[config.mk]
export PLATFORM = asap7
export DESIGN_NAME = bus_arbiter4_flat
export DESIGN_NICKNAME = d
export VERILOG_FILES = /design/src/rtl/bus_arb_pkg.sv /design/src/rtl/bus_arbiter4_if.sv /design/src/rtl/rr_pick4.sv /design/src/rtl/bus_arbiter4.sv /design/src/flat_wrapper.sv
export SDC_FILE = /design/constraint.sdc
export NUM_CORES = 1
export LEC_CHECK = 0
export ABC_AREA = 1
export BUFFER_PORTS_ARGS = -buffer_cell BUFx2_ASAP7_75t_R
export CORE_MARGIN = 2.5
export CORE_UTILIZATION = 25
export CORNER = BC
export CTS_CLUSTER_DIAMETER = 10
export DETAILED_ROUTE_END_ITERATION = 10
export PLACE_DENSITY = 0.52
export SYNTH_ARGS = -nofsm -noshare
export SYNTH_HDL_FRONTEND = slang
export SYNTH_SLANG_ARGS = --single-unit
export TNS_END_PERCENT = 30
[constraint.sdc]
# times in ps, capacitances in fF
create_clock -name clock -period 536 [get_ports clock]
set_input_delay 80.4 -clock clock [delete_from_list [all_inputs] [get_ports clock]]
set_output_delay 80.4 -clock clock [all_outputs]
set_load 5 [all_outputs]
[src/rtl/bus_arb_pkg.sv]
// Shared types and helpers for the four-requester bus arbiter.
// Holds the FSM state enum and the requester count.
package bus_arb_pkg;

    localparam int NUM_REQ = 4;

    typedef enum logic [1:0] {
        IDLE  = 2'd0,
        GRANT = 2'd1,
        TURN  = 2'd2
    } state_e;

    function automatic logic [NUM_REQ-1:0] onehot(input logic [1:0] idx);
        logic [NUM_REQ-1:0] v;
        v = '0;
        v[idx] = 1'b1;
        return v;
    endfunction

endpackage

[src/rtl/bus_arbiter4_if.sv]
// Request/grant bundle between the four bus masters and the arbiter.
// The arbiter takes the slave view; the requester side takes the master view.
interface bus_arbiter4_if;
    import bus_arb_pkg::*;

    logic [NUM_REQ-1:0] req;
    logic [NUM_REQ-1:0] gnt;
    logic [NUM_REQ-1:0] oe;
    logic [1:0]         sel;
    logic               busy;

    modport master (
        output req,
        input  gnt, oe, sel, busy
    );

    modport slave (
        input  req,
        output gnt, oe, sel, busy
    );

endinterface

[src/rtl/rr_pick4.sv]
// Combinational round-robin picker: first set request after last_owner,
// wrapping so that last_owner itself is considered last.
module rr_pick4
    import bus_arb_pkg::*;
(
    input  logic [NUM_REQ-1:0] req,
    input  logic [1:0]         last_owner,
    output logic               valid,
    output logic [1:0]         idx
);

    always_comb begin
        valid = 1'b0;
        idx   = last_owner;
        // Walk from farthest to nearest so the nearest hit wins.
        for (int i = NUM_REQ; i >= 1; i--) begin
            if (req[last_owner + 2'(i)]) begin
                valid = 1'b1;
                idx   = last_owner + 2'(i);
            end
        end
    end

endmodule

[src/rtl/bus_arbiter4.sv]
// Four-way round-robin bus arbiter with burst limit and turnaround gap.
// Define BUS_ARB_LOCK_EN to add a lock input that suppresses forced release.
module bus_arbiter4
    import bus_arb_pkg::*;
#(
    parameter int MAX_BURST   = 8,
    parameter int TURN_CYCLES = 1
) (
    input logic           clock,
    input logic           reset_n,
`ifdef BUS_ARB_LOCK_EN
    input logic           lock,
`endif
    bus_arbiter4_if.slave bus
);

    state_e             state_q, state_d;
    logic [NUM_REQ-1:0] gnt_q, gnt_d;
    logic [NUM_REQ-1:0] oe_q, oe_d;
    logic [1:0]         sel_q, sel_d;
    logic [1:0]         last_q, last_d;
    logic [7:0]         burst_q, burst_d;
    logic [1:0]         turn_q, turn_d;

    logic       pick_valid;
    logic [1:0] pick_idx;
    logic       force_ok;
    logic       others;
    logic       rel;
    logic       turn_last;
    logic       arb;

`ifdef BUS_ARB_LOCK_EN
    assign force_ok = !lock;
`else
    assign force_ok = 1'b1;
`endif

    rr_pick4 u_pick (
        .req        (bus.req),
        .last_owner (last_q),
        .valid      (pick_valid),
        .idx        (pick_idx)
    );

    assign others    = |(bus.req & ~gnt_q);
    assign rel       = !bus.req[sel_q] ||
                       (burst_q >= 8'(MAX_BURST) && others && force_ok);
    assign turn_last = (turn_q == 2'(TURN_CYCLES - 1));
    assign arb       = (state_q == IDLE) ||
                       (state_q == TURN && turn_last);

    always_comb begin
        state_d = state_q;
        gnt_d   = gnt_q;
        oe_d    = oe_q;
        sel_d   = sel_q;
        last_d  = last_q;
        burst_d = burst_q;
        turn_d  = turn_q;
        unique case (state_q)
            IDLE: ;
            GRANT: begin
                if (burst_q < 8'(MAX_BURST))
                    burst_d = burst_q + 8'd1;
                if (rel) begin
                    state_d = TURN;
                    gnt_d   = '0;
                    oe_d    = '0;
                    last_d  = sel_q;
                    burst_d = '0;
                    turn_d  = '0;
                end
            end
            TURN: begin
                if (turn_last)
                    state_d = IDLE;
                else
                    turn_d = turn_q + 2'd1;
            end
            default: state_d = IDLE;
        endcase
        // Requests are only looked at from IDLE or the last TURN cycle.
        if (arb && pick_valid) begin
            state_d = GRANT;
            gnt_d   = onehot(pick_idx);
            oe_d    = onehot(pick_idx);
            sel_d   = pick_idx;
            burst_d = 8'd1;
        end
    end

    always_ff @(posedge clock or negedge reset_n) begin
        if (!reset_n) begin
            state_q <= IDLE;
            gnt_q   <= '0;
            oe_q    <= '0;
            sel_q   <= 2'd0;
            last_q  <= 2'd3;
            burst_q <= '0;
            turn_q  <= '0;
        end else begin
            state_q <= state_d;
            gnt_q   <= gnt_d;
            oe_q    <= oe_d;
            sel_q   <= sel_d;
            last_q  <= last_d;
            burst_q <= burst_d;
            turn_q  <= turn_d;
        end
    end

    assign bus.gnt  = gnt_q;
    assign bus.oe   = oe_q;
    assign bus.sel  = sel_q;
    assign bus.busy = (state_q != IDLE);

endmodule

[src/flat_wrapper.sv]
// flat-port wrapper written by rule: the top's interface ports become plain ports
module bus_arbiter4_flat import bus_arb_pkg::*;
#(
    parameter int MAX_BURST   = 8,
    parameter int TURN_CYCLES = 1
)
  (clock, reset_n, bus_req, bus_gnt, bus_oe, bus_sel, bus_busy);
  bus_arbiter4_if bus_i ();
  input logic clock;
  input logic reset_n;
  input wire logic [$bits(bus_i.req)-1:0] bus_req;
  output wire logic [$bits(bus_i.gnt)-1:0] bus_gnt;
  output wire logic [$bits(bus_i.oe)-1:0] bus_oe;
  output wire logic [$bits(bus_i.sel)-1:0] bus_sel;
  output wire logic [$bits(bus_i.busy)-1:0] bus_busy;
  assign bus_i.req = bus_req;
  assign bus_gnt = bus_i.gnt;
  assign bus_oe = bus_i.oe;
  assign bus_sel = bus_i.sel;
  assign bus_busy = bus_i.busy;
  bus_arbiter4 #(.MAX_BURST(MAX_BURST), .TURN_CYCLES(TURN_CYCLES)) u_core (.clock(clock), .reset_n(reset_n), .bus(bus_i));
endmodule
[asap7_excerpts/config.mk]
# Excerpt of asap7/config.mk
# A value set with ?= is a default, which the design's own settings replace.
export DONT_USE_CELLS          = *x1p*_ASAP7* *xp*_ASAP7*
export DONT_USE_CELLS          += SDF* ICG*
export PLACE_DENSITY ?= 0.60
export MIN_ROUTING_LAYER       ?= M2
export MIN_CLK_ROUTING_LAYER   ?= M4
export MAX_ROUTING_LAYER       ?= M7
[asap7_excerpts/tech.lef]
# Excerpt of asap7/lef/asap7_tech_1x_201209.lef
LAYER M1
  TYPE ROUTING ;
  DIRECTION VERTICAL ;
  PITCH 0.036 ;
  WIDTH 0.018 ;
END M1
LAYER M2
  TYPE ROUTING ;
  DIRECTION HORIZONTAL ;
  WIDTH 0.018 ;
  PITCH 0.045 0.036 ;
END M2
LAYER M3
  TYPE ROUTING ;
  DIRECTION VERTICAL ;
  PITCH 0.036 ;
  WIDTH 0.018 ;
END M3
LAYER M4
  TYPE ROUTING ;
  DIRECTION HORIZONTAL ;
  PITCH 0.048 ;
  WIDTH 0.024 ;
END M4
LAYER M5
  TYPE ROUTING ;
  DIRECTION VERTICAL ;
  PITCH 0.048 ;
  WIDTH 0.024 ;
END M5
LAYER M6
  TYPE ROUTING ;
  DIRECTION HORIZONTAL ;
  PITCH 0.064 ;
  WIDTH 0.032 ;
END M6
LAYER M7
  TYPE ROUTING ;
  DIRECTION VERTICAL ;
  PITCH 0.064 ;
  WIDTH 0.032 ;
  TYPE ROUTING ;
  DIRECTION VERTICAL ;
END M7
# Excerpt of asap7/lef/asap7sc7p5t_28_R_1x_220121a.lef
SITE asap7sc7p5t
  CLASS CORE ;
  SIZE 0.054 BY 0.270 ;
END asap7sc7p5t
[asap7_excerpts/setRC.tcl]
# Excerpt of asap7/setRC.tcl
# kohm/um and fF/um, for estimates until the routed wires are extracted.
set_layer_rc -layer M2 -resistance 4.62311E-02 -capacitance 1.84542E-01
set_layer_rc -layer M3 -resistance 3.63251E-02 -capacitance 1.53955E-01
set_layer_rc -layer M4 -resistance 2.03083E-02 -capacitance 1.89434E-01
set_layer_rc -layer M5 -resistance 1.93005E-02 -capacitance 1.71593E-01
set_layer_rc -layer M6 -resistance 1.18619E-02 -capacitance 1.76146E-01
set_layer_rc -layer M7 -resistance 1.25311E-02 -capacitance 1.47030E-01
set_wire_rc -signal -resistance 3.23151E-02 -capacitance 1.73323E-01
set_wire_rc -clock -resistance 5.13971E-02 -capacitance 1.44549E-01
[asap7_excerpts/cells.lib]
/* An excerpt, not the whole library; the values are those that the flow read. It holds, for a
   selection of cell families, the type with the most instances after synthesis of the first run.
   Some cells of the worst setup path after synthesis of the first run are included. Some of that
   path's arcs have their delay table, with only the index points near the path's slews and loads.
   Units and nominal conditions, the same in each file, are given once. Everything else is left out.
   */
/* asap7/lib/NLDM/asap7sc7p5t_INVBUF_RVT_FF_nldm_220122.lib.gz */
library (asap7sc7p5t_INVBUF_RVT_FF_nldm_211120) {
  delay_model : table_lookup;
  capacitive_load_unit (1,ff);
  leakage_power_unit : "1pW";
  time_unit : "1ps";
  voltage_unit : "1V";
  input_threshold_pct_fall : 50;
  input_threshold_pct_rise : 50;
  nom_temperature : 0;
  nom_voltage : 0.77;
  output_threshold_pct_fall : 50;
  output_threshold_pct_rise : 50;
  slew_lower_threshold_pct_fall : 10;
  slew_lower_threshold_pct_rise : 10;
  slew_upper_threshold_pct_fall : 90;
  slew_upper_threshold_pct_rise : 90;
  operating_conditions (PVT_0P77V_0C) {
    process : 1;
    temperature : 0;
    voltage : 0.77;
  }
  lu_table_template (delay_template_7x7_x1) {
    variable_1 : input_net_transition;
    variable_2 : total_output_net_capacitance;
  }
  cell (BUFx6f_ASAP7_75t_R) {
    area : 0.1458;
    pin (Y) {
      direction : output;
      function : "A";
      timing () {
        related_pin : "A";
        timing_sense : positive_unate;
        timing_type : combinational;
        cell_rise (delay_template_7x7_x1) {
          index_1 ("5, 10, 20, 40");
          index_2 ("5.76, 11.52, 23.04");
          values ( \
            "12.8783, 15.8158, 21.211", \
            "14.4453, 17.3573, 22.7503", \
            "17.0001, 19.9247, 25.3504", \
            "20.5212, 23.5191, 28.9429" \
          );
        }
      }
    }
    pin (A) {
      direction : input;
      capacitance : 1.33316;
    }
  }
  cell (INVx1_ASAP7_75t_R) {
    area : 0.04374;
    leakage_power () {
      value : 32.6162;
    }
    pin (Y) {
      direction : output;
      function : "!A";
      timing () {
        related_pin : "A";
        timing_sense : negative_unate;
        timing_type : combinational;
        cell_rise (delay_template_7x7_x1) {
          index_1 ("5, 10, 20");
          index_2 ("2.88, 5.76, 11.52");
          values ( \
            "10.9386, 18.4988, 33.611", \
            "12.5882, 20.1878, 35.2695", \
            "16.0743, 23.6779, 38.7117" \
          );
        }
      }
    }
    pin (A) {
      direction : input;
      capacitance : 0.683716;
    }
  }
}
/* asap7/lib/NLDM/asap7sc7p5t_OA_RVT_FF_nldm_211120.lib.gz */
library (asap7sc7p5t_OA_RVT_FF_nldm_211120) {
  lu_table_template (delay_template_7x7_x1) {
    variable_1 : input_net_transition;
    variable_2 : total_output_net_capacitance;
  }
  cell (OAI21x1_ASAP7_75t_R) {
    area : 0.11664;
    leakage_power () {
      value : 91.5746;
    }
    pin (Y) {
      direction : output;
      function : "(!A1 * !A2) + (!B)";
      timing () {
        related_pin : "A1";
        timing_sense : negative_unate;
        timing_type : combinational;
        cell_rise (delay_template_7x7_x1) {
          index_1 ("10, 20, 40");
          index_2 ("1.44, 2.88");
          values ( \
            "11.0154, 14.7337", \
            "13.9745, 17.9575", \
            "18.0923, 23.2044" \
          );
        }
      }
    }
    pin (A1) {
      direction : input;
      capacitance : 1.23921;
    }
    pin (A2) {
      direction : input;
      capacitance : 1.07892;
    }
    pin (B) {
      direction : input;
      capacitance : 1.37889;
    }
  }
}
/* asap7/lib/NLDM/asap7sc7p5t_SIMPLE_RVT_FF_nldm_211120.lib.gz */
library (asap7sc7p5t_SIMPLE_RVT_FF_nldm_250407) {
  lu_table_template (delay_template_7x7) {
    variable_1 : input_net_transition;
    variable_2 : total_output_net_capacitance;
  }
  cell (NAND2x1_ASAP7_75t_R) {
    area : 0.08748;
    cell_leakage_power : 73.0228;
    leakage_power () {
      value : 73.0228;
    }
    pin (Y) {
      direction : output;
      function : "(!A) + (!B)";
      timing () {
        related_pin : "B";
        timing_sense : negative_unate;
        timing_type : combinational;
        cell_fall (delay_template_7x7) {
          index_1 ("10, 20, 40");
          index_2 ("0.72, 1.44, 2.88");
          values ( \
            "6.2146, 8.04685, 11.0664", \
            "7.52647, 9.95867, 13.8238", \
            "9.01385, 12.2779, 17.3905" \
          );
        }
      }
    }
    pin (A) {
      direction : input;
      capacitance : 1.07898;
    }
    pin (B) {
      direction : input;
      capacitance : 1.08055;
    }
  }
  cell (NAND2x2_ASAP7_75t_R) {
    area : 0.1458;
    pin (Y) {
      direction : output;
      function : "(!A) + (!B)";
      timing () {
        related_pin : "B";
        timing_sense : negative_unate;
        timing_type : combinational;
        cell_fall (delay_template_7x7) {
          index_1 ("10, 20");
          index_2 ("1.44, 2.88");
          values ( \
            "6.33679, 8.18775", \
            "7.66387, 10.1078" \
          );
        }
      }
    }
    pin (A) {
      direction : input;
      capacitance : 2.09909;
    }
    pin (B) {
      direction : input;
      capacitance : 2.22176;
    }
  }
  cell (NOR2x1_ASAP7_75t_R) {
    area : 0.08748;
    cell_leakage_power : 45.8729;
    leakage_power () {
      value : 45.8729;
    }
    pin (Y) {
      direction : output;
      function : "(!A * !B)";
    }
    pin (A) {
      direction : input;
      capacitance : 1.08944;
    }
    pin (B) {
      direction : input;
      capacitance : 1.10419;
    }
  }
  cell (NOR2x2_ASAP7_75t_R) {
    area : 0.1458;
    pin (Y) {
      direction : output;
      function : "(!A * !B)";
      timing () {
        related_pin : "B";
        timing_sense : negative_unate;
        timing_type : combinational;
        cell_rise (delay_template_7x7) {
          index_1 ("5, 10, 20");
          index_2 ("2.88, 5.76, 11.52");
          values ( \
            "8.06951, 11.8775, 19.3542", \
            "9.57951, 13.4041, 20.9057", \
            "12.0381, 16.54, 24.08" \
          );
        }
      }
    }
    pin (A) {
      direction : input;
      capacitance : 2.10831;
    }
    pin (B) {
      direction : input;
      capacitance : 2.22658;
    }
  }
}
/* asap7/lib/NLDM/asap7sc7p5t_SEQ_RVT_FF_nldm_220123.lib */
library (asap7sc7p5t_SEQ_RVT_FF_nldm_220123) {
  cell (DFFASRHQNx1_ASAP7_75t_R) {
    area : 0.37908;
    leakage_power () {
      value : 190.671;
    }
    pin (QN) {
      direction : output;
      function : "IQN";
    }
    pin (CLK) {
      direction : input;
      capacitance : 0.503152;
    }
    pin (D) {
      direction : input;
      capacitance : 0.623429;
    }
    pin (RESETN) {
      direction : input;
      capacitance : 0.802909;
    }
    pin (SETN) {
      direction : input;
      capacitance : 1.16446;
    }
    ff (IQN,IQNN) {
      clear : "!SETN";
      clocked_on : "CLK";
      next_state : "!D";
      preset : "!RESETN";
    }
  }
}
Yosys cells after proc, flatten, opt, wreduce, memory -nomap -nowiden --
Index checks and enable logic that the tools add are counted.
Cells by class: $add $sub $neg 5, magnitude comparators 9, eq/ne operators 7, mux-type cells 33, bitwise operators 2, reduce and logical (&&, ||, !) cells 20
Operator list (count):
- $mux W8 | 4
- $lt A2 B3 Y1 const B | 6
- $mux W2 | 8
- $mux W4 | 3
- $bmux W1 S2 | 5
- $mux W1 | 10
- $add A8 B1 Y8 const B | 1
- $ge A8 B4 Y1 const B | 1
- $lt A8 B4 Y1 const B | 1
- $reduce_bool A2 Y1 | 4
- $pmux W2 S3 | 1
- $reduce_and A2 Y1 | 3
- $reduce_and A3 Y1 | 2
- $add A2 B1 Y2 const B | 2
- $add A2 B2 Y2 const B | 2
- $and A4 B4 Y4 | 1
- $logic_and A1 B1 Y1 | 4
- $logic_not A2 Y1 | 2
- $ne A2 B2 Y1 const B | 2
- $not A4 Y4 | 1
- $pmux W2 S2 | 1
- $reduce_or A4 Y1 | 1
- $ne A3 B1 Y1 const B | 1
- $ne A3 B2 Y1 const B | 1
- 8 further kinds | 9
Storage, ports and cells: flip-flop bits (word level) 20, input bits 6

Logic depth before layout (Yosys ltp) --
Gate-level depths: netlist of the first run.
depth after elaboration 11, depth in mapped cells 10, gate-level depth less buffers 9

By module --
A second synthesis of the first run with hierarchy kept.
Unflattened totals: cell total of the unflattened synthesis 174, area total of the unflattened synthesis 22.453 um^2
By module, submodules not included:
- bus_arbiter4 | instances 1, cells each 138, area each 18.633 um^2, seq. area each 7.582 um^2
- rr_pick4 | instances 1, cells each 36, area each 3.820 um^2, seq. area each 0.000 um^2

Least setup slack after synthesis of the first run --
No wires, ideal clock.
path type input to register, start input bus_req[0], end register u_core.burst_q[0], arrival 204.6 ps, data required time 521.0 ps, path slack 316.4 ps, stages 10, path buffers 1, cells stage by stage INVx1 NOR2x2 NOR2x2 NAND2x2 OAI21x1 BUFx6f NAND2x2 OAI21x1 NAND2x1 NAND2x1
On the way: word-level cells in the longest chain between the ends 9
RTL lines:
- start, declared | line flat_wrapper.sv:11 | input wire logic [$bits(bus_i.req)-1:0] bus_req;
- $bmux W1 S2 | line rr_pick4.sv:17 | if (req[last_owner + 2'(i)]) begin
- $mux W1 (not written as such) | line rr_pick4.sv:17
- $mux W1 (4 in a row) | line rr_pick4.sv:17
- $logic_and A1 B1 Y1 | line bus_arbiter4.sv:84 | if (arb && pick_valid) begin
- $reduce_bool A3 Y1 (no source line) / $reduce_bool A2 Y1 (equally long branches)
- $reduce_and A2 Y1 (no source line)
- end signal, assigned | line bus_arbiter4.sv:108 | burst_q <= burst_d;
- end, declared | line bus_arbiter4.sv:22 | logic [7:0] burst_q, burst_d;
Several ways; a longest one is shown, not always the timed one. The select of a mux whose other input is x is not followed. A chain may end at the register's enable or synchronous reset.

Worst setup path in the final report of the first run --
start register u_core.last_q[0], end register u_core.gnt_q[3], in the netlist u_core.bus.gnt[3]
On the way: word-level cells in the longest chain between the ends 11
RTL lines:
- start, declared | line bus_arbiter4.sv:21 | logic [1:0] last_q, last_d;
- start signal, assigned | line bus_arbiter4.sv:107 | last_q <= last_d;
- $add A2 B2 Y2 | line rr_pick4.sv:17, rr_pick4.sv:19
- $bmux W1 S2 | line rr_pick4.sv:17
- $mux W1 (not written as such) | line rr_pick4.sv:17
- $mux W2 (3 in a row) | line rr_pick4.sv:17
- $lt A2 B3 Y1 (not written as such) / $ge A2 B1 Y1 (equally long branches) | line bus_arb_pkg.sv:16 | v[idx] = 1'b1;
- $logic_and A1 B1 Y1 (not written as such) | line bus_arb_pkg.sv:16
- $mux W1 (not written as such) | line bus_arb_pkg.sv:16
- $demux W1 S2 | line bus_arb_pkg.sv:16
- $mux W4 | line bus_arbiter4.sv:84
- end signal, assigned | line bus_arbiter4.sv:104 | gnt_q <= gnt_d;
- end, declared | line bus_arbiter4.sv:18 | logic [NUM_REQ-1:0] gnt_q, gnt_d;
Several ways; a longest one is shown, not always the timed one. The select of a mux whose other input is x is not followed.

Use of the excerpt's cells after synthesis of the first run --
Cells by type:
- NAND2x1 | count 28, area 2.449 um^2
- INVx1 | count 25, area 1.094 um^2
- DFFASRHQNx1 | count 20, area 7.582 um^2
- OAI21x1 | count 18, area 2.100 um^2
- NOR2x1 | count 17, area 1.487 um^2
- NAND2x2 | count 4, area 0.583 um^2
- NOR2x2 | count 2, area 0.292 um^2
- BUFx6f | count 1, area 0.146 um^2
- other types (20) | count 49, area 5.949 um^2
- total | count 164, area 21.680 um^2

Worst setup path after synthesis of the first run, arc by arc --
No wires, ideal clock.
Launch: path type input to register, arrival at the input port 80.4 ps
Arc by arc:
- INVx1 | pins A -> Y, edges fall -> rise, input transition 0.0 ps, load capacitance 4.38 fF, cell delay 13.2 ps
- NOR2x2 | pins B -> Y, edges rise -> fall, input transition 27.2 ps, load capacitance 2.22 fF, cell delay 11.3 ps
- NOR2x2 | pins B -> Y, edges fall -> rise, input transition 12.6 ps, load capacitance 3.93 fF, cell delay 11.7 ps
- NAND2x2 | pins B -> Y, edges rise -> fall, input transition 16.2 ps, load capacitance 2.65 fF, cell delay 9.0 ps
- OAI21x1 | pins A1 -> Y, edges fall -> rise, input transition 11.5 ps, load capacitance 2.02 fF, cell delay 13.0 ps
- BUFx6f | pins A -> Y, edges rise -> rise, input transition 18.2 ps, load capacitance 14.77 fF, cell delay 21.0 ps
- NAND2x2 | pins B -> Y, edges rise -> fall, input transition 18.4 ps, load capacitance 1.08 fF, cell delay 6.9 ps
- OAI21x1 | pins A2 -> Y, edges fall -> rise, input transition 8.5 ps, load capacitance 4.32 fF, cell delay 17.7 ps
- NAND2x1 | pins B -> Y, edges rise -> fall, input transition 37.2 ps, load capacitance 1.05 fF, cell delay 10.2 ps
- NAND2x1 | pins A -> Y, edges fall -> rise, input transition 13.7 ps, load capacitance 0.62 fF, cell delay 10.2 ps
At the end point: arrival 204.6 ps, data required time 521.0 ps, path slack 316.4 ps

==> out/qor.yml, run 1 <==
die:
  die_w_um: 14.31
  core-area_um2: 82.27
  rows: 33
  die_area_um2: 204.8
  initial_core_util_pct: 26.35
  die_y_um: 14.31
  pin_count: 17
worst_setup_path:
  crit_chain: "INVx2 -> NAND2x1 -> NAND2x2 -> NAND2x2 -> OAI21x1 -> INVx1 -> OAI21x1 -> OAI21x1"
  cp_max_fo: 13
  cp-end-kind: "flop"
  slowest_stage: "DFFASRHQNx1"
  crit_type: "reg -> reg"
  cp.arrival_ps: 329
  required_ps: 558
  r2r_cells: 8
  startpoint_type: "flop"
  path_common_cell: "OAI21x1"
  slowest_delay_ps: 90
synthesis:
  synthCells: 164
  avgSynthCellArea_um2: 0.1322
  synth_comb_area_leader: "simple AND/OR/NAND/NOR gates"
  synth-compound-area-share_pct: 17.96
  ys_ff_latch: 20
  syn-cell-area_um2: 21.68
  seq_area_frac_synth_pct: 34.97
  yosys_warnings: 1
  synth-xor-area-share_pct: 2.959
  ys_async_sr_fraction_pct: 100.0
  yosysUniqueCellTypes: 28
  yosys.area_share.simple_pct: 34.16
  synth_ff_type: "DFFASRHQNx1"
  synth_fa_ha_area_share_pct: 0
worst_hold_path:
  hold_path.class: "reg -> reg"
  hold_depth: 1
sta:
  fmax_mhz: 3257
  timing.slew.headroom_pct: 65.44
  setup_ws_ps: 229.0
  rsz0062_at_grt: "no"
  fin_hold_ws_ps: 39.99
  final-hold-violation-count: 0
  tns_ps: 0
  slew_violations: 0
  period_needed_ps: 307.0
  worstMarginPinSlew_ps: 110.6
  timing.final.crit_share_pct: 57.27
  clock_skew_ps: 3.098
  finalSetupViolCount: 0
route:
  m2_length_um: 154
  via_per_inst: 5.080
  dr_wl_m4_um: 19
  wl_per_cell_um: 1.437
  drt-total-wl_um: 375
  wl_m3_um: 191
  dr.pass1.iters: 3
  num_vias: 1326
  drt_iter0_markers: 25
  ant_nets: 0
  drc: 0
finish:
  fin_nets: 202
  drive_above_1_share_pct: 22.05
  area_growth_pct: 15.27
  layout_common_cells: "NAND2x1, INVx1, DFFASRHQNx1, TIEHIx1, BUFx2"
  final_common_cell: "NAND2x1"
  fill_cells: 410
  diodes: 0
clock_network:
  post_cts_resized: 0
  clock_latency_ps: 35
  path_clk_slew_ps: 28
  holdBufCountCts: 0
  cts.path.max_buffers: 2
  cts_buffers: 3
  cts_root_buf: "BUFx2"
  cts.sinks: 20
  htreeDepth: 1
  tritoncts: "built"
  postCtsSetupRepairBufs: 0
flow_run:
  cap_violations: 0
place:
  hpwlAfterDp_um: 316.8
  place_worst_setup_slack_ps: 227.7
  port_buffers: 16
  gp_congestion: 0.5363
grt:
  grt_usage_pct: 2.317
  grt_pass1_wl_um: 627
  grt_pass1_vias: 1262
  grt_max_degree: 21
  grt_overflow: 0
power:
  leakagePower_nw: 11.25
  vdd_drop_max_mv: 2.373
  p_per_area_nw_per_um2: 14720
run_status:
  status: "complete, no violations"
==> logic make-up after synthesis <==
logic type,count (synthesis)
and+or+nand+nor,70
buffers and inverters,35
AOI/OAI and AO/OA,34
DFF,20
xor gates and xnor gates,4
other,1
==> final timing paths <==
path | start | endpoint | slack (ps)
max | u_core.last_q[0] | u_core.bus.gnt[3] | 229
min | u_core.burst_q[6] | u_core.burst_q[6] | 40
max reg2reg | u_core.last_q[0] | u_core.bus.gnt[3] | 229
min reg2reg | u_core.burst_q[6] | u_core.burst_q[6] | 40
max in group asynchronous | reset_n | u_core.last_q[0] | 450
min in group asynchronous | reset_n | u_core.burst_q[6] | 50
==> routing by layer <==
| layer | global-route usage (%) | vias to the layer above | part of all wire [%] |
|---|---|---|---|
| M1 | - | 547 | - |
| M2 | 5.115 | 720 | 41 |
| M3 | 4.670 | 44 | 51 |
| M4 | 0.7773 | 15 | 5.1 |
| M5 | 0.6175 | 0 | 2.4 |
| M6 | 0 | 0 | 0 |
| M7 | 0 | - | 0 |
==> layout make-up <==
class	instances	area [µm²]	share of cell area, %
clock buffers	3	0.2187	0.8751
clock inverters	1	0.07290	0.2917
inverters	27	1.210	4.842
multi-input cells	108	11.94	47.78
flip-flops and latches	20	7.582	30.34
well taps	66	1.925	7.701
tie cells	20	0.8748	3.501
repair buffers	16	1.166	4.667
==> power breakdown <==
part	leakage, nW	switching (mW)	total [mW]	internal [mW]
registers	2.13	0.0257	0.0910	0.0654
logic	8.94	0.163	0.250	0.0864
clock network	0.179	0.0187	0.0274	0.00870
total	11.2	0.207	0.368	0.160
==> stage by stage <==
stage	std cells	power, mW	utilization (%)	area [µm²]
final	261	0.3679	30.37	24.99
after floorplan	183	0.3278	-	22.51
after global routing	261	0.3867	30.37	24.99
after global placement	257	0.3474	30.02	24.70
after detailed placement	257	0.3456	30.02	24.70
after CTS	261	0.3729	30.37	24.99
==> Yosys cell counts (2+ instances only) <==
cell         number  area [µm²]
NAND2x2           4      0.5832
NOR2x2            2      0.2916
INVx1            25       1.094
OA21x2            3      0.3062
INVx2             2      0.1166
BUFx2             4      0.2916
NAND3x1           5      0.8019
DFFASRHQNx1      20       7.582
XOR2x2            3      0.4811
AOI21x1           4      0.4666
NAND2x1          28       2.449
NOR2x1           17       1.487
OAI21x1          18       2.100
AND2x2            6      0.5249
OAI22x1           2      0.2916
AO21x1            5      0.4374
NOR3x1            4      0.6415
AOI22x1           2      0.2916
==> worst max-delay path: cells and delay by family, from the launching register on <==
kind	cells	cell delay (ps)
buffers and inverters	2	74
AO/OA/AOI/OAI	3	78
flip-flops	1	90
AND/OR/NAND/NOR	3	46
==> sequential cells by signal (all words and copies together) (netlist names) <==
name / cells
u_core.burst_q: 8
u_core.bus.sel: 2
u_core.state_q: 2
u_core.bus.gnt: 4
u_core.last_q: 2
u_core.turn_q: 2
No activity file was read; power rests on OpenSTA's default activity.
==> run 2, diff against run 1 <==
Settings changed: ABC_AREA 1 to 0.
Clock period 536 ps to 295 ps, I/O delays scaled along.
==> out/qor.yml, run 2 <==
run_status:
  status: "complete, no violations"
route:
  drc: 0
  wl_per_cell_um: 1.593
  drt-total-wl_um: 317
  dr.pass1.iters: 2
  num_vias: 1105
  ant_nets: 0
  drt_iter0_markers: 24
  via_per_inst: 5.553
worst_setup_path:
  path_delay_family: "compound AO/OA/AOI/OAI gates"
  startpoint_type: "flop"
  r2r-end: "u_core.burst_q[3]"
  crit_chain: "NAND2x1 -> OA211x2 -> OA31x2 -> AOI211x1 -> OR3x1 -> AOI21x1"
  cp_max_fo: 9
  crit_type: "reg -> reg"
  r2r_cells: 6
  required_ps: 317
  path_depth: 6
  slowest_stage: "DFFASRHQNx1"
  cp-end-kind: "flop"
  r2r_start: "u_core.bus.sel[0]"
  slowest_delay_ps: 61
  cp-startpoint: "u_core.bus.sel[0]"
  cp.arrival_ps: 242
  crit_buf_inv: 0
  worst-r2r-setup-slack_ps: 74
synthesis:
  ys_ff_latch: 20
  synth.area.top_cells: "DFFASRHQNx1, NAND2x1, OA21x2"
  yosysMostFrequentCell: "DFFASRHQNx1"
  syn-cell-area_um2: 16.21
  yosysTopAreaCellShare_pct: 46.76
  yosysUniqueCellTypes: 28
  yosys_warnings: 1
  synthCells: 111
  ys_top_cells_by_count: "DFFASRHQNx1, INVx1, NAND2x1"
  ys_async_sr_fraction_pct: 100.0
  yosysTopAreaCell: "DFFASRHQNx1"
  avgSynthCellArea_um2: 0.1461
  synth_ff_type: "DFFASRHQNx1"
  seq_area_frac_synth_pct: 46.76
flow_run:
  cap_violations: 0
clock_network:
  cts.path.max_buffers: 2
  post_cts_resized: 0
  cts_buffers: 3
  htreeDepth: 1
  path_clk_slew_ps: 26
  cts.sinks: 20
  tritoncts: "built"
  clock_latency_ps: 35
  cts_root_buf: "BUFx2"
  postCtsSetupRepairBufs: 0
  holdBufCountCts: 0
grt:
  grt_pass1_vias: 1025
  grt_max_degree: 21
  grt_pass1_wl_um: 508
  grt_overflow: 0
  grt_usage_pct: 2.361
die:
  die_y_um: 13.05
  rows: 29
  pin_count: 17
  die_area_um2: 170.4
  initial_core_util_pct: 25.91
  die_w_um: 13.05
  core-area_um2: 62.58
finish:
  final_util_pct: 31.03
  fill_cells: 327
  drive_above_1_share_pct: 30.50
  largest_register_ffs: 8
  largest_register: "u_core.burst_q"
  layout_common_cells: "DFFASRHQNx1, TIEHIx1, BUFx2"
  design_area_um2: 19.42
  area_growth_pct: 19.78
  fin_nets: 148
  diodes: 0
  final_cells: 199
sta:
  rsz0062_at_grt: "no"
  tns_ps: 0
  final-hold-violation-count: 0
  period_needed_ps: 220.5
  clock_skew_ps: 3.210
  fin_hold_ws_ps: 13.37
  slew_violations: 0
  setup_ws_ps: 74.50
  timing.slew.headroom_pct: 78.41
  worstMarginPinSlew_ps: 69.08
  timing.final.crit_share_pct: 74.75
  finalSetupViolCount: 0
  fmax_mhz: 4535
power:
  p_int_mw: 0.2941
  switching_share_pct: 46.10
  leakagePower_nw: 7.865
  p_sw_mw: 0.2515
  clock_power_share_pct: 11.3
  combPwrFrac_pct: 55.7
  vdd_drop_max_mv: 4.333
  sequentialPowerShare_pct: 33.0
  p_per_area_nw_per_um2: 28100
  power_mw: 0.5457
place:
  numPlacedInstances: 195
  dpl_cell_area_um2: 19.03
  place_worst_setup_slack_ps: 75.09
  gp_congestion: 0.5439
  hpwlAfterDp_um: 248.9
  port_buffers: 16
worst_hold_path:
  hold_path.class: "in -> async"
[run 2: changes by cell type after synthesis, sizes merged, moves of 6 or more]
cell   previous run  this run
NAND3             6         0
NOR2             19         6
OAI21            18         4
AND2              7         1
INV              27        17
NAND2            32        11
[run 2: final cells by class]
class | instances | area [µm²] | area share (%)
Sequential cell | 20 | 7.582 | 39.04
Tie cell | 20 | 0.8748 | 4.504
Timing Repair Buffer | 16 | 1.166 | 6.006
Inverter | 17 | 0.7727 | 3.979
Clock buffer | 4 | 0.3937 | 2.027
Multi-Input combinational cell | 64 | 6.940 | 35.74
Tap cell | 58 | 1.691 | 8.709
[run 2: cells by family (layout without fill, tap and decap cells)]
logic type      Yosys count  count (layout)  share of synthesized area, %
compound gates           33              33                         24.37
other cells               1              20                        0.2698
buf+inv                  26              37                         10.16
flops                    20              20                         46.76
simple gates             31              31                         18.44
[run 2: per-layer routing]
layer	vias to the layer above	wire, µm	global-route usage (%)
M7	-	0	0
M6	0	0	0
M5	0	16	0.7981
M4	16	24	1.305
M3	51	154	4.315
M2	630	122	5.127
M1	408	-	-
[run 2: power groups by stage]
stage               Combinational [mW]  Clock [mW]  Sequential (mW)
finish                           0.304      0.0615            0.180
floorplan                        0.284           0            0.174
CTS                              0.308      0.0626            0.180
global placement                 0.306           0            0.183
detailed placement               0.307           0            0.183
global route                     0.321      0.0653            0.184
[run 2: how the worst max path moves through the flow]
stage                             end  slack (ps)
finish              u_core.burst_q[3]          74
detailed placement  u_core.burst_q[2]          75
global route        u_core.burst_q[3]          67
CTS                 u_core.burst_q[3]          75
global placement    u_core.burst_q[2]          78
floorplan           u_core.burst_q[2]          88
==> run 3, diff against run 2 <==
Clock period 295 ps to 226 ps, I/O delays scaled along.
==> out/qor.yml, run 3 (synthesis gave the netlist of run 2 again) <==
sta:
  setup_ws_ps: 23.92
  clock_skew_ps: 2.935
  timing.slew.headroom_pct: 77.48
  fmax_mhz: 4949
  period_needed_ps: 202.1
  final-hold-violation-count: 0
  rsz0062_at_grt: "no"
  finalSetupViolCount: 0
  worstMarginPinSlew_ps: 72.05
  tns_ps: 0
  timing.final.crit_share_pct: 89.41
  slew_violations: 0
finish:
  largest_register: "u_core.burst_q"
  area_growth_pct: 21.94
  design_area_um2: 19.77
  diodes: 0
  largest_register_ffs: 8
  layout_common_cells: "DFFASRHQNx1, TIEHIx1, BUFx2"
  multiInputGateArea_um2: 6.940
  drive_above_1_share_pct: 32.41
  fill_cells: 295
  regArea_um2: 7.582
  fin_nets: 152
grt:
  grt_pass1_wl_um: 508
  grt_max_degree: 21
  grt_use_m3_pct: 4.531
  grt-busiest-layer: "M2"
  globalRoutem4Util_pct: 1.091
  grt_usage_pct: 2.311
  m2_usage_pct: 4.894
  grt_overflow: 0
  grt_pass1_vias: 1012
place:
  gp_congestion: 0.5152
  hpwlAfterDp_um: 256.2
  dpl_cell_area_um2: 19.38
  place_worst_setup_slack_ps: 28.15
  port_buffers: 16
clock_network:
  cts.path.max_buffers: 2
  tritoncts: "built"
  path_clk_slew_ps: 25
  cts_root_buf: "BUFx2"
  cts_buffers: 3
  postCtsSetupRepairBufs: 0
  clock_latency_ps: 35
  htreeDepth: 1
  post_cts_resized: 0
  cts.sinks: 20
  holdBufCountCts: 0
route:
  num_vias: 1092
  m2_length_um: 124
  dr.pass1.iters: 3
  drt-total-wl_um: 315
  wl_per_cell_um: 1.552
  drt_iter0_markers: 26
  drc: 0
  wl_m3_um: 150
  ant_nets: 0
  via_per_inst: 5.379
  dr_wl_m4_um: 23
die:
  die_w_um: 13.05
  initial_core_util_pct: 25.91
  core-area_um2: 62.58
  rows: 29
  die_y_um: 13.05
  die_area_um2: 170.4
  pin_count: 17
worst_setup_path:
  r2r_start: "u_core.bus.sel[0]"
  cp.arrival_ps: 224
  required_ps: 248
  startpoint_type: "flop"
  crit_type: "reg -> reg"
  cp-startpoint: "u_core.bus.sel[0]"
  cp_max_fo: 8
  cp-end-kind: "flop"
worst_hold_path:
  hold_path.class: "in -> async"
power:
  power_mw: 0.7347
  p_per_area_nw_per_um2: 37160
  leakagePower_nw: 8.154
  vdd_drop_max_mv: 5.164
flow_run:
  cap_violations: 0
run_status:
  status: "complete, no violations"
[run 3: stage by stage]
stage	hold WS [ps]	utilization (%)	std cells
floorplan	8.108	-	130
global placement	41.48	30.96	199
detailed placement	41.20	30.96	199
CTS	4.805	31.59	203
global route	2.372	31.59	203
finish	3.556	31.59	203
[run 3: path summary, 6_finish.rpt]
kind,to,slack [ps],depth (start not counted)
max in group asynchronous,u_core.last_q[1],182,1
min in group clock,u_core.bus.gnt[1],39,4
worst min-delay path,u_core.burst_q[5],4,1
worst min register to register,u_core.burst_q[3],40,1
worst max register to register,u_core.burst_q[3],24,7
worst max-delay path,u_core.burst_q[3],24,7
[run 3: final cells by class]
type | count | area share [%]
clock buffer | 4 | 1.991
inverter | 17 | 3.909
multi-input combinational | 64 | 35.10
sequential | 20 | 38.35
tap | 58 | 8.555
tie | 20 | 4.425
timing repair buffer | 20 | 7.670
[run 3: where the power goes]
| part | leakage [nW] | internal (mW) | switching, mW |
|---|---|---|---|
| logic | 5.68 | 0.187 | 0.238 |
| clock network | 0.283 | 0.0379 | 0.0409 |
| registers | 2.20 | 0.178 | 0.0520 |
[run 3: critical path: stages, from the launching register on]
cell         delay, ps
DFFASRHQNx1         60
NAND2x1              9
OA211x2             28
OA31x2              19
BUFx3               19
OR2x2               21
BUFx3               21
AOI21x1             12
[run 3: layer usage]
metal | part of all wire, % | up-vias
M2 | 39 | 612
M1 | - | 416
M5 | 5.1 | 0
M7 | 0 | -
M4 | 7.3 | 18
M6 | 0 | 0
M3 | 48 | 46
